[src/rtl/mem_arb_pkg.sv]
// rtl/mem_arb_pkg.sv - shared types and constants for the unified memory port arbiter
package mem_arb_pkg;

  typedef enum logic [1:0] {
    IDLE  = 2'd0,
    ISSUE = 2'd1,
    WAIT  = 2'd2,
    RESP  = 2'd3
  } arb_state_t;

  typedef enum logic {
    OWN_IF = 1'b0,
    OWN_D  = 1'b1
  } owner_t;

  localparam logic [2:0] WIDTH_WORD = 3'b010;

endpackage

[src/rtl/arb_rr2.sv]
// rtl/arb_rr2.sv - combinational 2-way round-robin picker (bit 0 = fetch, bit 1 = load/store)
module arb_rr2
  import mem_arb_pkg::*;
(
  input  logic [1:0] req,
  input  logic       last_owner,
  input  logic       enable,
  output logic [1:0] gnt,
  output logic       owner
);

  always_comb begin
    gnt   = 2'b00;
    owner = last_owner;
    if (enable) begin
      case (req)
        2'b01: begin
          gnt   = 2'b01;
          owner = OWN_IF;
        end
        2'b10: begin
          gnt   = 2'b10;
          owner = OWN_D;
        end
        2'b11: begin
          // A tie goes to whichever port did not win last time.
          if (last_owner == OWN_D) begin
            gnt   = 2'b01;
            owner = OWN_IF;
          end else begin
            gnt   = 2'b10;
            owner = OWN_D;
          end
        end
        default: begin
          gnt   = 2'b00;
          owner = last_owner;
        end
      endcase
    end
  end

endmodule

[src/rtl/mem_port_arbiter.sv]
// rtl/mem_port_arbiter.sv - shares one single-ported memory between fetch and load/store ports
module mem_port_arbiter
  import mem_arb_pkg::*;
#(
  parameter int ADDR_W      = 32,
  parameter int DATA_W      = 32,
  parameter int MEM_LATENCY = 1
) (
  input  logic              clk,
  input  logic              reset,
  input  logic              if_req,
  input  logic [ADDR_W-1:0] if_addr,
  output logic              if_gnt,
  output logic              if_rvalid,
  output logic [DATA_W-1:0] if_rdata,
  input  logic              d_req,
  input  logic [ADDR_W-1:0] d_addr,
  input  logic              d_we,
  input  logic [DATA_W-1:0] d_wdata,
  input  logic [2:0]        d_width,
  output logic              d_gnt,
  output logic              d_rvalid,
  output logic [DATA_W-1:0] d_rdata,
  output logic              mem_en,
  output logic              mem_we,
  output logic [ADDR_W-1:0] mem_addr,
  output logic [DATA_W-1:0] mem_wdata,
  output logic [2:0]        mem_width,
  input  logic [DATA_W-1:0] mem_rdata
);

  localparam int CNT_W = $clog2(MEM_LATENCY + 1);

  if (MEM_LATENCY < 1) begin : g_latency_check
    $error("mem_port_arbiter: MEM_LATENCY must be >= 1");
  end

  arb_state_t        state_q;
  owner_t            last_owner_q;
  owner_t            owner_q;
  logic              we_q;
  logic [CNT_W-1:0]  cnt_q;

  logic              mem_en_q;
  logic              mem_we_q;
  logic [ADDR_W-1:0] mem_addr_q;
  logic [DATA_W-1:0] mem_wdata_q;
  logic [2:0]        mem_width_q;
  logic              if_rvalid_q;
  logic [DATA_W-1:0] if_rdata_q;
  logic              d_rvalid_q;
  logic [DATA_W-1:0] d_rdata_q;

  logic [1:0]        gnt;
  logic              new_owner;
  logic              grant_en;
  logic              any_gnt;

  logic [ADDR_W-1:0] lat_addr;
  logic              lat_we;
  logic [DATA_W-1:0] lat_wdata;
  logic [2:0]        lat_width;

  // Grants are masked by reset so nothing is accepted while the block is held in reset.
  assign grant_en = reset && ((state_q == IDLE) || (state_q == RESP));

  arb_rr2 u_rr (
    .req        ({d_req, if_req}),
    .last_owner (last_owner_q),
    .enable     (grant_en),
    .gnt        (gnt),
    .owner      (new_owner)
  );

  assign if_gnt  = gnt[0];
  assign d_gnt   = gnt[1];
  assign any_gnt = |gnt;

  always_comb begin
    lat_addr  = if_addr;
    lat_we    = 1'b0;
    lat_wdata = '0;
    lat_width = WIDTH_WORD;
    if (gnt[1]) begin
      lat_addr  = d_addr;
      lat_we    = d_we;
      lat_wdata = d_wdata;
      lat_width = d_width;
    end
  end

  always_ff @(posedge clk or negedge reset) begin
    if (!reset) begin
      state_q      <= IDLE;
      last_owner_q <= OWN_D;
      owner_q      <= OWN_IF;
      we_q         <= 1'b0;
      cnt_q        <= '0;
      mem_en_q     <= 1'b0;
      mem_we_q     <= 1'b0;
      mem_addr_q   <= '0;
      mem_wdata_q  <= '0;
      mem_width_q  <= '0;
      if_rvalid_q  <= 1'b0;
      if_rdata_q   <= '0;
      d_rvalid_q   <= 1'b0;
      d_rdata_q    <= '0;
    end else begin
      mem_en_q    <= 1'b0;
      mem_we_q    <= 1'b0;
      mem_addr_q  <= '0;
      mem_wdata_q <= '0;
      mem_width_q <= '0;
      if_rvalid_q <= 1'b0;
      d_rvalid_q  <= 1'b0;

      case (state_q)
        IDLE, RESP: begin
          if (any_gnt) begin
            state_q      <= ISSUE;
            owner_q      <= owner_t'(new_owner);
            last_owner_q <= owner_t'(new_owner);
            we_q         <= lat_we;
            mem_en_q     <= 1'b1;
            mem_we_q     <= lat_we;
            mem_addr_q   <= lat_addr;
            mem_wdata_q  <= lat_wdata;
            mem_width_q  <= lat_width;
          end else begin
            state_q <= IDLE;
          end
        end

        ISSUE: begin
          cnt_q   <= CNT_W'(MEM_LATENCY - 1);
          state_q <= WAIT;
        end

        WAIT: begin
          if (cnt_q == '0) begin
            state_q <= RESP;
            if (owner_q == OWN_IF) begin
              if_rvalid_q <= 1'b1;
              if_rdata_q  <= mem_rdata;
            end else begin
              d_rvalid_q <= 1'b1;
              d_rdata_q  <= we_q ? '0 : mem_rdata;
            end
          end else begin
            cnt_q <= cnt_q - CNT_W'(1);
          end
        end

        default: state_q <= IDLE;
      endcase
    end
  end

  assign mem_en    = mem_en_q;
  assign mem_we    = mem_we_q;
  assign mem_addr  = mem_addr_q;
  assign mem_wdata = mem_wdata_q;
  assign mem_width = mem_width_q;
  assign if_rvalid = if_rvalid_q;
  assign if_rdata  = if_rdata_q;
  assign d_rvalid  = d_rvalid_q;
  assign d_rdata   = d_rdata_q;

endmodule

[config.mk]
export PLATFORM = asap7
export DESIGN_NAME = mem_port_arbiter
export DESIGN_NICKNAME = d
export VERILOG_FILES = /design/src/rtl/mem_arb_pkg.sv /design/src/rtl/arb_rr2.sv /design/src/rtl/mem_port_arbiter.sv
export SDC_FILE = /design/constraint.sdc
export NUM_CORES = 1
export LEC_CHECK = 0
export ABC_AREA = 0
export CORE_ASPECT_RATIO = 0.6
export CORE_MARGIN = 1
export CORE_UTILIZATION = 65
export CORNER = TC
export CTS_CLUSTER_DIAMETER = 10
export DETAILED_ROUTE_END_ITERATION = 10
export DONT_BUFFER_PORTS = 1
export PLACE_DENSITY = 0.92
export SLEW_MARGIN = 20
export SYNTH_ARGS = -nofsm -noshare
export SYNTH_HDL_FRONTEND = slang
export SYNTH_SLANG_ARGS = --single-unit
[constraint.sdc]
# times in ps, capacitances in fF
create_clock -name clk -period 460 [get_ports clk]
set_input_delay 69 -clock clk [delete_from_list [all_inputs] [get_ports clk]]
set_output_delay 69 -clock clk [all_outputs]
set_load 1 [all_outputs]
==> key figures <==
Clocking
  – H-tree depth: 4
  – Cts bufs inserted: 17
  – CTS tree: built
  – Sink Count: 140
  – Clock Latency Late Sink: 82 ps
  – CTS max path bufs: 2
  – Clock root buffer: BUFx4
  – CTS clk-pin slew, worst paths: 15 ps

Place
  – Dpl ws: 126.2 ps
  – Post-DP HPWL: 1385 µm
  – GPL Wtd Cong: 0.5960
  – Cell total after placement: 734
  – PortBufs: 0

Finish
  – Area delta synth->final: 22.40%
  – Proportion of layout cells with a drive suffix above 1: 0.2689
  – Fin nets: 945
  – Antenna fix cells: 0
  – Final std cells w/o fill: 886
  – Finished Core Util: 0.8233

Worst setup path
  – CP top delay family: simple AND/OR/NAND/NOR gates
  – Worst path required time: 391 ps
  – Worst Setup EP: d_gnt
  – R2R depth: 5
  – CP endpoint kind: output port
  – Cells along the critical path: INVx1 -> AO21x2 -> NOR2x2
  – Reg2Reg Setup Slack: 117 ps
  – Slowest cell on the critical path: NOR2x2
  – Crit. path cell count: 3
  – Crit path DAT: 336 ps
  – Setup CP Type: reg2out
  – Worst Path Max Fanout: 47
  – RR Endpoint: mem_addr[11]$_DFF_PN0_
  – Crit start category: flop
  – Crit. Startpoint: last_owner_q$_DFFE_PN1P_
  – Largest stage delay on the critical path: 89 ps
  – Worst path buffer plus inverter count: 1
  – Worst flop-to-flop path startpoint: last_owner_q$_DFFE_PN1P_

Synth
  – Adder-cell area share of the yosys netlist: 0
  – Register area share after synthesis: 0.6195
  – Syn Std Cell Area: 85.67 µm²
  – Post-synthesis compound-gate area fraction: 0.1082
  – Top FF cell, synth: DFFASRHQNx1
  – Synth warn: 1
  – Syn_area_per_cell: 0.1519 µm²
  – Xor-xnor portion of the synthesized cell area: 0.002042
  – Synth Instances: 564
  – Post-synth cell types: 24
  – #FFs+latches synth: 140
  – Post-synthesis simple-gate area fraction: 0.1557
  – Largest family of logic cells by synthesized area: simple AND/OR/NAND/NOR gates
  – Fraction of registers with async set or reset after synthesis: 1.000

Power and ir drop
  – Internal cell power: 841.4 µW
  – Lkg Pwr: 66.06 nW
  – Maximum vdd drop: 0.004860 V
  – NetSw: 484.9 µW
  – Switching portion of total power: 0.3656
  – Reg power frac: 0.399
  – Clock power frac: 0.249
  – Comb pwr share: 0.352
  – P per Cell Area: 12,650 nW/µm²

STA
  – Slew HR: 0.3318
  – Clock period minus worst slack: 405.0 ps
  – Setup TNS: 0 ps
  – Setup WS post-layout: 55.00 ps
  – Hold Vio Cnt, Final: 0
  – Max Freq: 2469 MHz
  – Clock Skews: 5.581 ps
  – Worst slew pin tran: 213.8 ps
  – RSZ-0062 raised after global routing: no
  – Final setup viols: 0
  – Hold_ws: 1.462 ps
  – Fin crit share: 0.8804
  – Slew Limit Fails: 0

GRT
  – First-pass GRT wire length: 3252 µm
  – Largest net degree at the start of global routing: 141
  – Grt ovf: 0
  – GRT Util Overall: 0.1412
  – Number of global-route vias before repair: 5,933

Floorplan
  – Initial Util: 0.6726
  – Core area: 127.4 µm²
  – IO Pins: 273
  – Die height: 10.89 µm
  – Row cnt: 32
  – DIE AREA: 183.2 µm²
  – Chip Width: 16.82 µm

Detailed routing
  – Total number of vias: 6,364
  – M4 Routed Length: 469 µm
  – M3 wire len: 1006 µm
  – Post-Route WL: 2156 µm
  – First-pass DRT Iterations: 4
  – DR WL/cell: 2.433 µm
  – DR iter-0 viols: 245
  – Wl on M2: 521 µm
  – ANT nets after route: 0
  – DRC Markers: 0
  – Drt via density: 7.183

Flow run
  – # Max-Cap Violations: 0

Hold path
  – Worst min path class: in2reg

Outcome
  – Status: completed
[Yosys cell counts (2+ instances only)]
library cell | n | area [µm²]
AND5x1 | 32 | 3.732
BUFx2 | 20 | 1.458
AND3x1 | 34 | 2.974
AND2x2 | 35 | 3.062
INVx1 | 141 | 6.167
BUFx3 | 7 | 0.6124
BUFx4f | 2 | 0.2333
BUFx6f | 8 | 1.166
AO21x1 | 78 | 6.823
DFFASRHQNx1 | 140 | 53.07
AO21x2 | 23 | 2.347
NOR2x1 | 32 | 2.799
[logic make-up (layout without fill, tap and decap cells)]
family / count (synthesis) / in the layout
xor gates and xnor gates: 1 / 1
other: 1 / 140
buffers and inverters: 180 / 299
DFF: 140 / 140
and+or+nand+nor: 140 / 140
AOI/OAI and AO/OA: 102 / 102
[power groups by stage]
stage / sequential, mW / combinational (mW) / clock, mW
after CTS: 0.538 / 0.440 / 0.328
after global routing: 0.535 / 0.488 / 0.341
final: 0.530 / 0.466 / 0.330
after detailed placement: 0.544 / 0.416 / 0
after floorplan: 0.525 / 0.411 / 0
after global placement: 0.540 / 0.407 / 0
[worst register-to-register path, delay by kind of cell (launching register included)]
kind	cells	stage delay, ps
AOI/OAI and AO/OA	2	92
and+or+nand+nor	1	92
DFF	1	62
buffers and inverters	2	77
[cells in the final DEF (no fill, tap or decap), drive strengths merged]
| cell | instances |
|---|---|
| INV | 154 |
| NAND2 | 2 |
| BUF | 144 |
| DFFASRHQN | 140 |
| OA21 | 1 |
| AO21 | 101 |
| AND3 | 34 |
| AND4 | 1 |
| OR2 | 1 |
| TIEHI | 140 |
| OR4 | 1 |
| AND2 | 35 |
| OR3 | 1 |
| AND5 | 32 |
| XNOR2 | 1 |
| NOR2 | 33 |
| CKINVDC | 1 |
[worst min-delay path by stage]
stage | start | end | slack, ps | depth (start not counted)
5_1_grt | mem_rdata[18] | d_rdata[18]$_DFFE_PN0P_ | 0.04 | 2
3_3_place_gp | reset | if_rdata[5]$_DFFE_PN0P_ | 52 | 0
3_5_place_dp | reset | if_rdata[10]$_DFFE_PN0P_ | 51 | 0
4_1_cts | mem_rdata[19] | d_rdata[19]$_DFFE_PN0P_ | 0.008 | 2
6_report | mem_rdata[22] | d_rdata[22]$_DFFE_PN0P_ | 1 | 2
2_1_floorplan | reset | last_owner_q$_DFFE_PN1P_ | 42 | 0
[what timing repair did]
item	4_1_cts	5_1_grt
endpoints found under the hold margin	244	30
setup buffers	0	0
hold buffers	101	16
[metal layers]
metal	vias up	GRT usage
M2	3189	0.2845
M5	4	0.06328
M4	185	0.09095
M3	879	0.2659
M6	0	0
M1	2107	-
M7	-	0
[sequential cells by signal, indices dropped and copies added (netlist names)]
signal / count
mem_addr: 32
we_q: 1
if_rdata: 32
last_owner_q: 1
d_rvalid: 1
owner_q: 1
mem_wdata: 32
mem_en: 1
mem_we: 1
state_q: 2
if_rvalid: 1
d_rdata: 32
mem_width: 3
[metrics by stage]
step / area, µm² / power (mW)
after floorplan: 91.75 / 0.9362
after global placement: 90.50 / 0.9472
after detailed placement: 90.50 / 0.9598
after CTS: 103.0 / 1.306
after global routing: 104.9 / 1.365
final: 104.9 / 1.326
[cell type report]
class | count | area (µm²)
well taps | 64 | 1.866
flip-flops and latches | 140 | 53.07
clock buffers | 20 | 3.718
tie cells | 140 | 6.124
fillers | 477 | 22.51
clock inverters | 12 | 1.283
inverters | 143 | 6.299
multi-input cells | 243 | 22.79
repair buffers | 124 | 9.710
Power figures use the tool's default switching activity.
